==> config.mk <==
export PLATFORM = ihp-sg13g2
export DESIGN_NAME = eprom_prog_ctrl
export DESIGN_NICKNAME = d
export VERILOG_FILES = /design/src/rtl/eprom_pkg.sv /design/src/rtl/eprom_prog_ctrl.sv
export SDC_FILE = /design/constraint.sdc
export NUM_CORES = 1
export LEC_CHECK = 0
export ABC_CLOCK_PERIOD_IN_PS = 1500
export BUFFER_PORTS_ARGS = -buffer_cell sg13g2_buf_2
export CORE_MARGIN = 25
export CORE_UTILIZATION = 50
export CTS_CLUSTER_DIAMETER = 150
export CTS_CLUSTER_SIZE = 7
export DETAILED_ROUTE_END_ITERATION = 16
export HOLD_SLACK_MARGIN = 0.15
export PLACE_DENSITY = 0.92
export SLEW_MARGIN = 20
export SYNTH_ARGS = -nofsm -noshare
export SYNTH_HDL_FRONTEND = slang
export SYNTH_SLANG_ARGS = --single-unit
==> constraint.sdc <==
create_clock -name clk -period 1.5 [get_ports clk]
set_input_delay 0.15 -clock clk [delete_from_list [all_inputs] [get_ports clk]]
set_output_delay 0.15 -clock clk [all_outputs]
set_load 0.01 [all_outputs]
==> src/rtl/eprom_pkg.sv <==
// eprom_pkg: shared op codes, FSM state encoding and erased-word default
// for the EPROM programming controller.
package eprom_pkg;

  localparam logic [1:0] OP_READ  = 2'b00;
  localparam logic [1:0] OP_WRITE = 2'b01;
  localparam logic [1:0] OP_ERASE = 2'b10;
  localparam logic [1:0] OP_RSVD  = 2'b11;

  typedef logic [2:0] state_t;

  localparam state_t S_IDLE   = 3'd0;
  localparam state_t S_ERASE  = 3'd1;
  localparam state_t S_WRITE  = 3'd2;
  localparam state_t S_VERIFY = 3'd3;
  localparam state_t S_READ   = 3'd4;
  localparam state_t S_SWEEP  = 3'd5;
  localparam state_t S_RESP   = 3'd6;

  localparam logic [15:0] ERASED_VAL_DEF = 16'hFFFF;

endpackage

==> src/rtl/eprom_prog_ctrl.sv <==
// eprom_prog_ctrl: command-driven READ/WRITE/ERASE sequencer for an EPROM.
// Optional EPROM_PROG_VERIFY_EN adds write read-back and post-erase sweep.
module eprom_prog_ctrl
  import eprom_pkg::*;
#(
  parameter int ADDR_W       = 4,
  parameter int DATA_W       = 16,
  parameter int READ_LAT     = 1,
  parameter int ERASE_CYCLES = 1,
  parameter logic [DATA_W-1:0] ERASED_VAL = DATA_W'(ERASED_VAL_DEF)
) (
  input  logic              clk,
  input  logic              rst,
  input  logic              cmd_valid,
  output logic              cmd_ready,
  input  logic [1:0]        cmd_op,
  input  logic [ADDR_W-1:0] cmd_addr,
  input  logic [DATA_W-1:0] cmd_wdata,
  output logic              rsp_valid,
  input  logic              rsp_ready,
  output logic [DATA_W-1:0] rsp_data,
  output logic              rsp_err,
  output logic              busy,
  output logic [ADDR_W-1:0] mem_addr,
  output logic              mem_we,
  output logic              mem_erase,
  output logic [DATA_W-1:0] mem_wdata,
  input  logic [DATA_W-1:0] mem_rdata
);

  localparam int CNT_MAX =
    (READ_LAT > ERASE_CYCLES) ? READ_LAT : ERASE_CYCLES;
  localparam int CNT_W = $clog2(CNT_MAX + 1);
  localparam logic [CNT_W-1:0] RD_LAST = CNT_W'(READ_LAT - 1);
  localparam logic [CNT_W-1:0] ER_LAST = CNT_W'(ERASE_CYCLES - 1);
  localparam logic [CNT_W-1:0] CNT_ONE = CNT_W'(1);

  state_t           state;
  logic [CNT_W-1:0] cnt;

`ifdef EPROM_PROG_VERIFY_EN
  logic [ADDR_W-1:0] sweep_idx;
  logic [ADDR_W:0]   fail_cnt;
  logic [ADDR_W:0]   fail_next;

  // Running count of non-erased words including the current read-back
  always_comb begin
    fail_next = fail_cnt
              + (ADDR_W+1)'(mem_rdata != ERASED_VAL);
  end
`endif

  // Strobes and handshakes decode straight from state so reset drops them
  assign cmd_ready = (state == S_IDLE);
  assign busy      = (state != S_IDLE);
  assign rsp_valid = (state == S_RESP);
  assign mem_we    = (state == S_WRITE);
  assign mem_erase = (state == S_ERASE);

  // Main sequencer: command decode, latency timing, response capture
  always_ff @(posedge clk) begin
    if (rst) begin
      state     <= S_IDLE;
      cnt       <= '0;
      mem_addr  <= '0;
      mem_wdata <= '0;
      rsp_data  <= '0;
      rsp_err   <= 1'b0;
`ifdef EPROM_PROG_VERIFY_EN
      sweep_idx <= '0;
      fail_cnt  <= '0;
`endif
    end else begin
      unique case (state)
        S_IDLE: begin
          if (cmd_valid) begin
            cnt <= '0;
            unique case (cmd_op)
              OP_READ: begin
                mem_addr <= cmd_addr;
                state    <= S_READ;
              end
              OP_WRITE: begin
                mem_addr  <= cmd_addr;
                mem_wdata <= cmd_wdata;
                state     <= S_WRITE;
              end
              OP_ERASE: begin
                state <= S_ERASE;
              end
              default: begin
                rsp_data <= '0;
                rsp_err  <= 1'b1;
                state    <= S_RESP;
              end
            endcase
          end
        end
        S_WRITE: begin
`ifdef EPROM_PROG_VERIFY_EN
          cnt   <= '0;
          state <= S_VERIFY;
`else
          rsp_data <= '0;
          rsp_err  <= 1'b0;
          state    <= S_RESP;
`endif
        end
        S_ERASE: begin
          if (cnt == ER_LAST) begin
`ifdef EPROM_PROG_VERIFY_EN
            cnt       <= '0;
            sweep_idx <= '0;
            fail_cnt  <= '0;
            mem_addr  <= '0;
            state     <= S_SWEEP;
`else
            rsp_data <= '0;
            rsp_err  <= 1'b0;
            state    <= S_RESP;
`endif
          end else begin
            cnt <= cnt + CNT_ONE;
          end
        end
        S_READ: begin
          if (cnt == RD_LAST) begin
            rsp_data <= mem_rdata;
            rsp_err  <= 1'b0;
            state    <= S_RESP;
          end else begin
            cnt <= cnt + CNT_ONE;
          end
        end
`ifdef EPROM_PROG_VERIFY_EN
        S_VERIFY: begin
          if (cnt == RD_LAST) begin
            if (mem_rdata != mem_wdata) begin
              rsp_data <= mem_rdata;
              rsp_err  <= 1'b1;
            end else begin
              rsp_data <= '0;
              rsp_err  <= 1'b0;
            end
            state <= S_RESP;
          end else begin
            cnt <= cnt + CNT_ONE;
          end
        end
        S_SWEEP: begin
          if (cnt == RD_LAST) begin
            cnt <= '0;
            if (sweep_idx == {ADDR_W{1'b1}}) begin
              rsp_data <= DATA_W'(fail_next);
              rsp_err  <= (fail_next != '0);
              state    <= S_RESP;
            end else begin
              fail_cnt  <= fail_next;
              sweep_idx <= sweep_idx + ADDR_W'(1);
              mem_addr  <= sweep_idx + ADDR_W'(1);
            end
          end else begin
            cnt <= cnt + CNT_ONE;
          end
        end
`endif
        S_RESP: begin
          if (rsp_ready) begin
            state <= S_IDLE;
          end
        end
        default: begin
          state <= S_IDLE;
        end
      endcase
    end
  end

endmodule

==> flow_summary.ini, run 1 <==
[pwr]
pwr_density_cell_mw_per_mm2 = 456
maximum_vdd_drop_mv = 3.88
power.static_leakage_nw = 137
total_power_mw = 2.29

[floorplan]
core_region_area_mm2 = 0.00667
die_x_um = 134
ios = 84
placement_rows = 21
well_tap_count = 0
initial_core_util_pct = 53.5
die-height_um = 134
die_area_mm2 = 0.0181

[logic_synthesis]
synth_top_area_share_pct = 54.9
synthesis.area_mm2 = 0.00357
yosys-top-cells-area = dfrbpq_1, nor2b_1, mux2_1
synth_seq_area_share_pct = 54.9
netlist_instances = 194
syn-mean-instance-area_um2 = 18.4
predominant_post_synthesis_flop_cell = dfrbpq_1
synth-warning-count = 1
yosysUniqueCellTypes = 26
synthTopCellsByCount = nor2b_1, dfrbpq_1, mux2_1
synth_area_leader = dfrbpq_1
yosys_register_bits = 40
post-synth-top-count-cell = nor2b_1

[clocking]
cts_repair_resize_count = 0
tritoncts = built
insertion_delay_ps = 220
cts_hold_buffers = 19
numClockSinks = 40
tritoncts_buffer_count = 9
cts.htree.levels = 3
worst_setup_hold_path_clk_slew_ps = 40
root_buffer = buf_4
clock_tree.buffer_depth = 2
cts_setup_buffers = 0

[grt]
grt_pass1_wl_um = 12700
maximum_number_of_pins_on_one_net_before_global_route_repair = 9
groute.usage.overall_pct = 6.57
grt_antenna_before_repair = 0
overflow = 0
first_global_vias = 1752

[detailed_routing]
num_vias = 1707
drt-vias-per-instance = 4.91
route.detailed.wl_per_inst_um = 24.5
drc = 0
drt_iter0_drc = 101
drt-total-wl_um = 8530
first_pass_iters = 4
ant_nets = 0

[placement]
dpl_cell_area_mm2 = 0.00459
place.gp.congestion = 0.519
place_ws_ps = 251
place.port_buffers = 83
post-dp-hpwl_um = 6770

[worst_setup_path]
critical_path_peak_fanout = 8
setup.worst_path.class = reg -> reg
worstSetupEndpointType = flop
critical_path.startpoint_type = flop
worst-r2r-setup-slack_ps = 200
worst_ep_arrival_time_ps = 1400
cp_data_required_time_ps = 1600

[sta]
final.setup.tns_ps = 0
final_setup_violations = 0
setup_ws_ps = 199
slew_headroom_pct = 85.9
max_freq_mhz = 769
fin_worst_skew_ps = 2.19
unrepaired_setup_endpoints_after_global_routing = no
timing.final.crit_period_ps = 1300
max_fanout_violation_count = 0
number_of_max_slew_violations_in_the_final_report = 0
final_min_period_over_clock_period_pct = 86.7
finalHoldViolCount = 0
tightest_slew_ps = 353

[layout]
syn_to_final_growth_pct = 41.0
antennaDiodeCount = 0
share_of_final_layout_standard_cells_stronger_than_drive_strength_1_pct = 27.0
postLayoutCellArea_mm2 = 0.00503
final_nets = 392
finalCoreUtilization_pct = 75.5

[run_status]
outcome = finished clean

[run]
maxCapViolations = 0

[hold_path]
worst_hold_path_type = in -> reg
## registers in the layout, summed over array words and instances, names as in the netlist
name,flops
rsp_err,1
rsp_data,16
state,3
mem_addr,4
mem_wdata,16
## cell families after synthesis
logic type | Yosys count | synth area share [%]
compound gates | 22 | 5.85
xor+xnor | 2 | 0.814
buf+inv | 18 | 4.68
flops | 40 | 54.9
mux | 20 | 10.2
other cells | 1 | 0.203
simple gates | 91 | 23.3
## power by group
group          switching [mW]  total (mW)  internal (mW)
Combinational           0.153       0.313          0.160
Clock                   0.228       0.448          0.220
Sequential             0.0225        1.53           1.51
## path summary, 6_finish.rpt
path                    start           to  cells after the start
setup / recovery     state[1]     state[0]                      5
hold / removal            rst      rsp_err                      3
setup reg to reg     state[1]     state[0]                      5
hold reg to reg   rsp_data[1]  rsp_data[1]                      2
## routing by layer
layer / vias up / routed length [um] / track usage (%)
Metal1: 950 / - / -
Metal2: 728 / 5270 / 19.1
Metal3: 29 / 3100 / 8.42
Metal4: 0 / 149 / 0
Metal5: - / 0 / 0
## layout make-up
class                      count  area, um^2
tie                           40         290
fill                         300        1640
timing repair buffer         120        1200
clock buffer                   9         131
multi-input combinational    135        1430
inverter                       4        21.8
sequential                    40        1960
## worst max-delay path: stages, from the launching register on
cell	delay, ps
dfrbpq_1	240
or3_1	260
inv_1	110
nand2_1	70
nor4_1	100
dlygate4sd3_1	400
## cell usage in the layout (no fill, tap or decap), drive strengths merged, types with 2 or more instances in the layout
master / n
a21oi: 2
and2: 2
buf: 110
dfrbpq: 40
dlygate4sd3: 19
inv: 4
mux2: 20
nand2: 2
nand2b: 16
nand3: 18
nor2: 3
nor2b: 42
nor3: 4
o21ai: 18
tiehi: 40
## through the flow
step,hold WS [ps],cells
after floorplan,209,233
after global placement,287,320
after detailed placement,293,320
after CTS,170,348
after global routing,169,348
final,176,348
Note: power is estimated with default switching activity, not from simulation.
==> run 2, diff against run 1 <==
--- a/config.mk
+++ b/config.mk
@@ -9,6 +9,7 @@
 export BUFFER_PORTS_ARGS = -buffer_cell sg13g2_buf_2
 export CORE_MARGIN = 25
 export CORE_UTILIZATION = 50
+export CTS_BUF_LIST = sg13g2_buf_16
 export CTS_CLUSTER_DIAMETER = 150
 export CTS_CLUSTER_SIZE = 7
 export DETAILED_ROUTE_END_ITERATION = 16
==> run 2 against run 1 <==
  * Die area stayed put
  * Critical path depth down 1
  * Non-clock buffer count shrank 16
  * Clock-buffer cell count stayed put
  * Fmax is 1.7% higher
  * Utilization rose by 0.24 points
  * Combinational power is 8.0% lower
==> flow_summary.ini, run 2 (synthesized netlist as in run 1, its figures left out) <==
[worst_setup_path]
critical_path.reg2reg.startpoint = state[1]
timing.rr.end = mem_wdata[9]
cpMaxStageDelayCell = or3_1
critical_path_cell_count = 4
setup.worst_path.class = reg -> reg
path_delay_family = simple AND/OR/NAND/NOR gates
ff2ff_path_depth = 4
worst_ep_arrival_time_ps = 1310
critical_path.startpoint_type = flop
critical_path.n_buffers_inverters = 1
critical_path_peak_fanout = 8
cp_data_required_time_ps = 1540
worst-r2r-setup-slack_ps = 220
worstSetupEndpointType = flop
cp_cell_sequence = or3_1, nor3_2, buf_2, mux2_1
max_stage_delay_ps = 260

[layout]
biggestRegsByFlops = mem_wdata x16, rsp_data x16, mem_addr x4
leading_cell_type_in_the_layout_fill_and_taps_excluded = buf_2
syn_to_final_growth_pct = 41.5
commonest_non_fill_non_tap_cells_in_the_layout = buf_2, nor2b_1, dfrbpq_1, tiehi, mux2_1
antennaDiodeCount = 0
fillerInstances = 308
final-instance-count-excl-fill = 332
postLayoutCellArea_mm2 = 0.00505
multi_input_area_mm2 = 0.00143
final_nets = 376
finalCoreUtilization_pct = 75.7
register_area_mm2 = 0.00196
share_of_final_layout_standard_cells_stronger_than_drive_strength_1_pct = 28.3

[floorplan]
die_area_mm2 = 0.0181
die_x_um = 134
well_tap_count = 0
die-height_um = 134
placement_rows = 21
initial_core_util_pct = 53.5
ios = 84
core_region_area_mm2 = 0.00667

[sta]
slew_headroom_pct = 86.0
max_freq_mhz = 782
timing.final.crit_period_ps = 1280
worst_hold_slack_ps = 162
final_setup_violations = 0
finalHoldViolCount = 0
fin_worst_skew_ps = 1.33
final_min_period_over_clock_period_pct = 85.3
number_of_max_slew_violations_in_the_final_report = 0
tightest_slew_ps = 351
final.setup.tns_ps = 0
max_fanout_violation_count = 0
unrepaired_setup_endpoints_after_global_routing = no

[grt]
overflow = 0
grt_pass1_wl_um = 12200
groute.usage.overall_pct = 6.37
grt_antenna_before_repair = 0
first_global_vias = 1668
maximum_number_of_pins_on_one_net_before_global_route_repair = 9

[pwr]
p_sw_mw = 0.498
pwr-share-clk_pct = 39.5
maximum_vdd_drop_mv = 6.56
power.sequential.fraction_pct = 51.0
power.static_leakage_nw = 137
pwr_density_cell_mw_per_mm2 = 599
power_switching_share_pct = 16.5
p_int_mw = 2.53
power.share.combinational_pct = 9.5

[run]
maxCapViolations = 0

[placement]
post-dp-hpwl_um = 6770
place.port_buffers = 83
place.gp.congestion = 0.519
dpl_cell_area_mm2 = 0.00459
placed_cells = 320

[clocking]
tritoncts_buffer_count = 9
worst_setup_hold_path_clk_slew_ps = 20
clock_tree.buffer_depth = 2
numClockSinks = 40
cts.htree.levels = 3
root_buffer = buf_16
insertion_delay_ps = 160
tritoncts = built
cts_setup_buffers = 0

[hold_path]
min_from = mem_rdata[5]
worst_hold_path_type = in -> reg
holdPathEnd = rsp_data[5]
timing.hold.worst_path_depth = 3

[detailed_routing]
drt-vias-per-instance = 4.86
route.detailed.wl_per_inst_um = 24.8
first_pass_iters = 4
drt_iter0_drc = 90
drt-total-wl_um = 8230
num_vias = 1614
drc = 0
ant_nets = 0

[run_status]
outcome = finished clean
run 2: changes by cell type in the layout (fill, tap and decap cells not counted):
| cell | delta |
|---|---|
| buf_16 | +9 |
| buf_4 | -9 |
| dlygate4sd3_1 | -16 |
run 2: per-stage QoR:
stage                     setup WS (ps)  power [mW]
after global routing                119        3.11
after global placement              302        1.82
after floorplan                     349        1.72
after CTS                           223        3.04
after detailed placement            251        1.83
final                               221        3.02
run 2: how the worst max path moves through the flow:
stage | from | end
after floorplan | state[1] | mem_wdata[10]
after global placement | state[1] | mem_wdata[1]
after detailed placement | state[1] | mem_wdata[9]
after CTS | state[1] | mem_wdata[9]
after global routing | state[1] | rsp_data[4]
final | state[1] | mem_wdata[9]
run 2: worst reg2reg max path: cells and delay by family, from the launching register on:
| family | cells | stage delay, ps |
|---|---|---|
| and+or+nand+nor | 2 | 520 |
| DFF | 1 | 230 |
| buffers and inverters | 1 | 210 |
| muxes | 1 | 190 |
run 2: power groups by stage:
stage	clock network, mW	registers [mW]	logic [mW]
6_report	1.20	1.54	0.288
3_3_place_gp	0	1.55	0.273
3_5_place_dp	0	1.55	0.280
5_1_grt	1.25	1.55	0.315
2_1_floorplan	0	1.55	0.167
4_1_cts	1.21	1.54	0.287
run 2: area by class of cell:
cell class                      count  share of cell area, %
Inverter                            4                  0.431
Sequential cell                    40                   38.8
Clock buffer                        9                   8.09
Timing Repair Buffer              104                   18.5
Tie cell                           40                   5.75
Multi-Input combinational cell    135                   28.4
run 2: per-layer routing:
layer	vias to the layer above	global-route usage [%]	routed length, um
Metal1	922	-	-
Metal4	0	0	105
Metal2	673	18.4	5080
Metal3	19	8.32	3040
Metal5	-	0	0
run 2: what timing repair did:
item	in CTS	in global routing
endpoints found under the hold margin	3	0
gates resized for setup	0	0
hold buffers	3	0
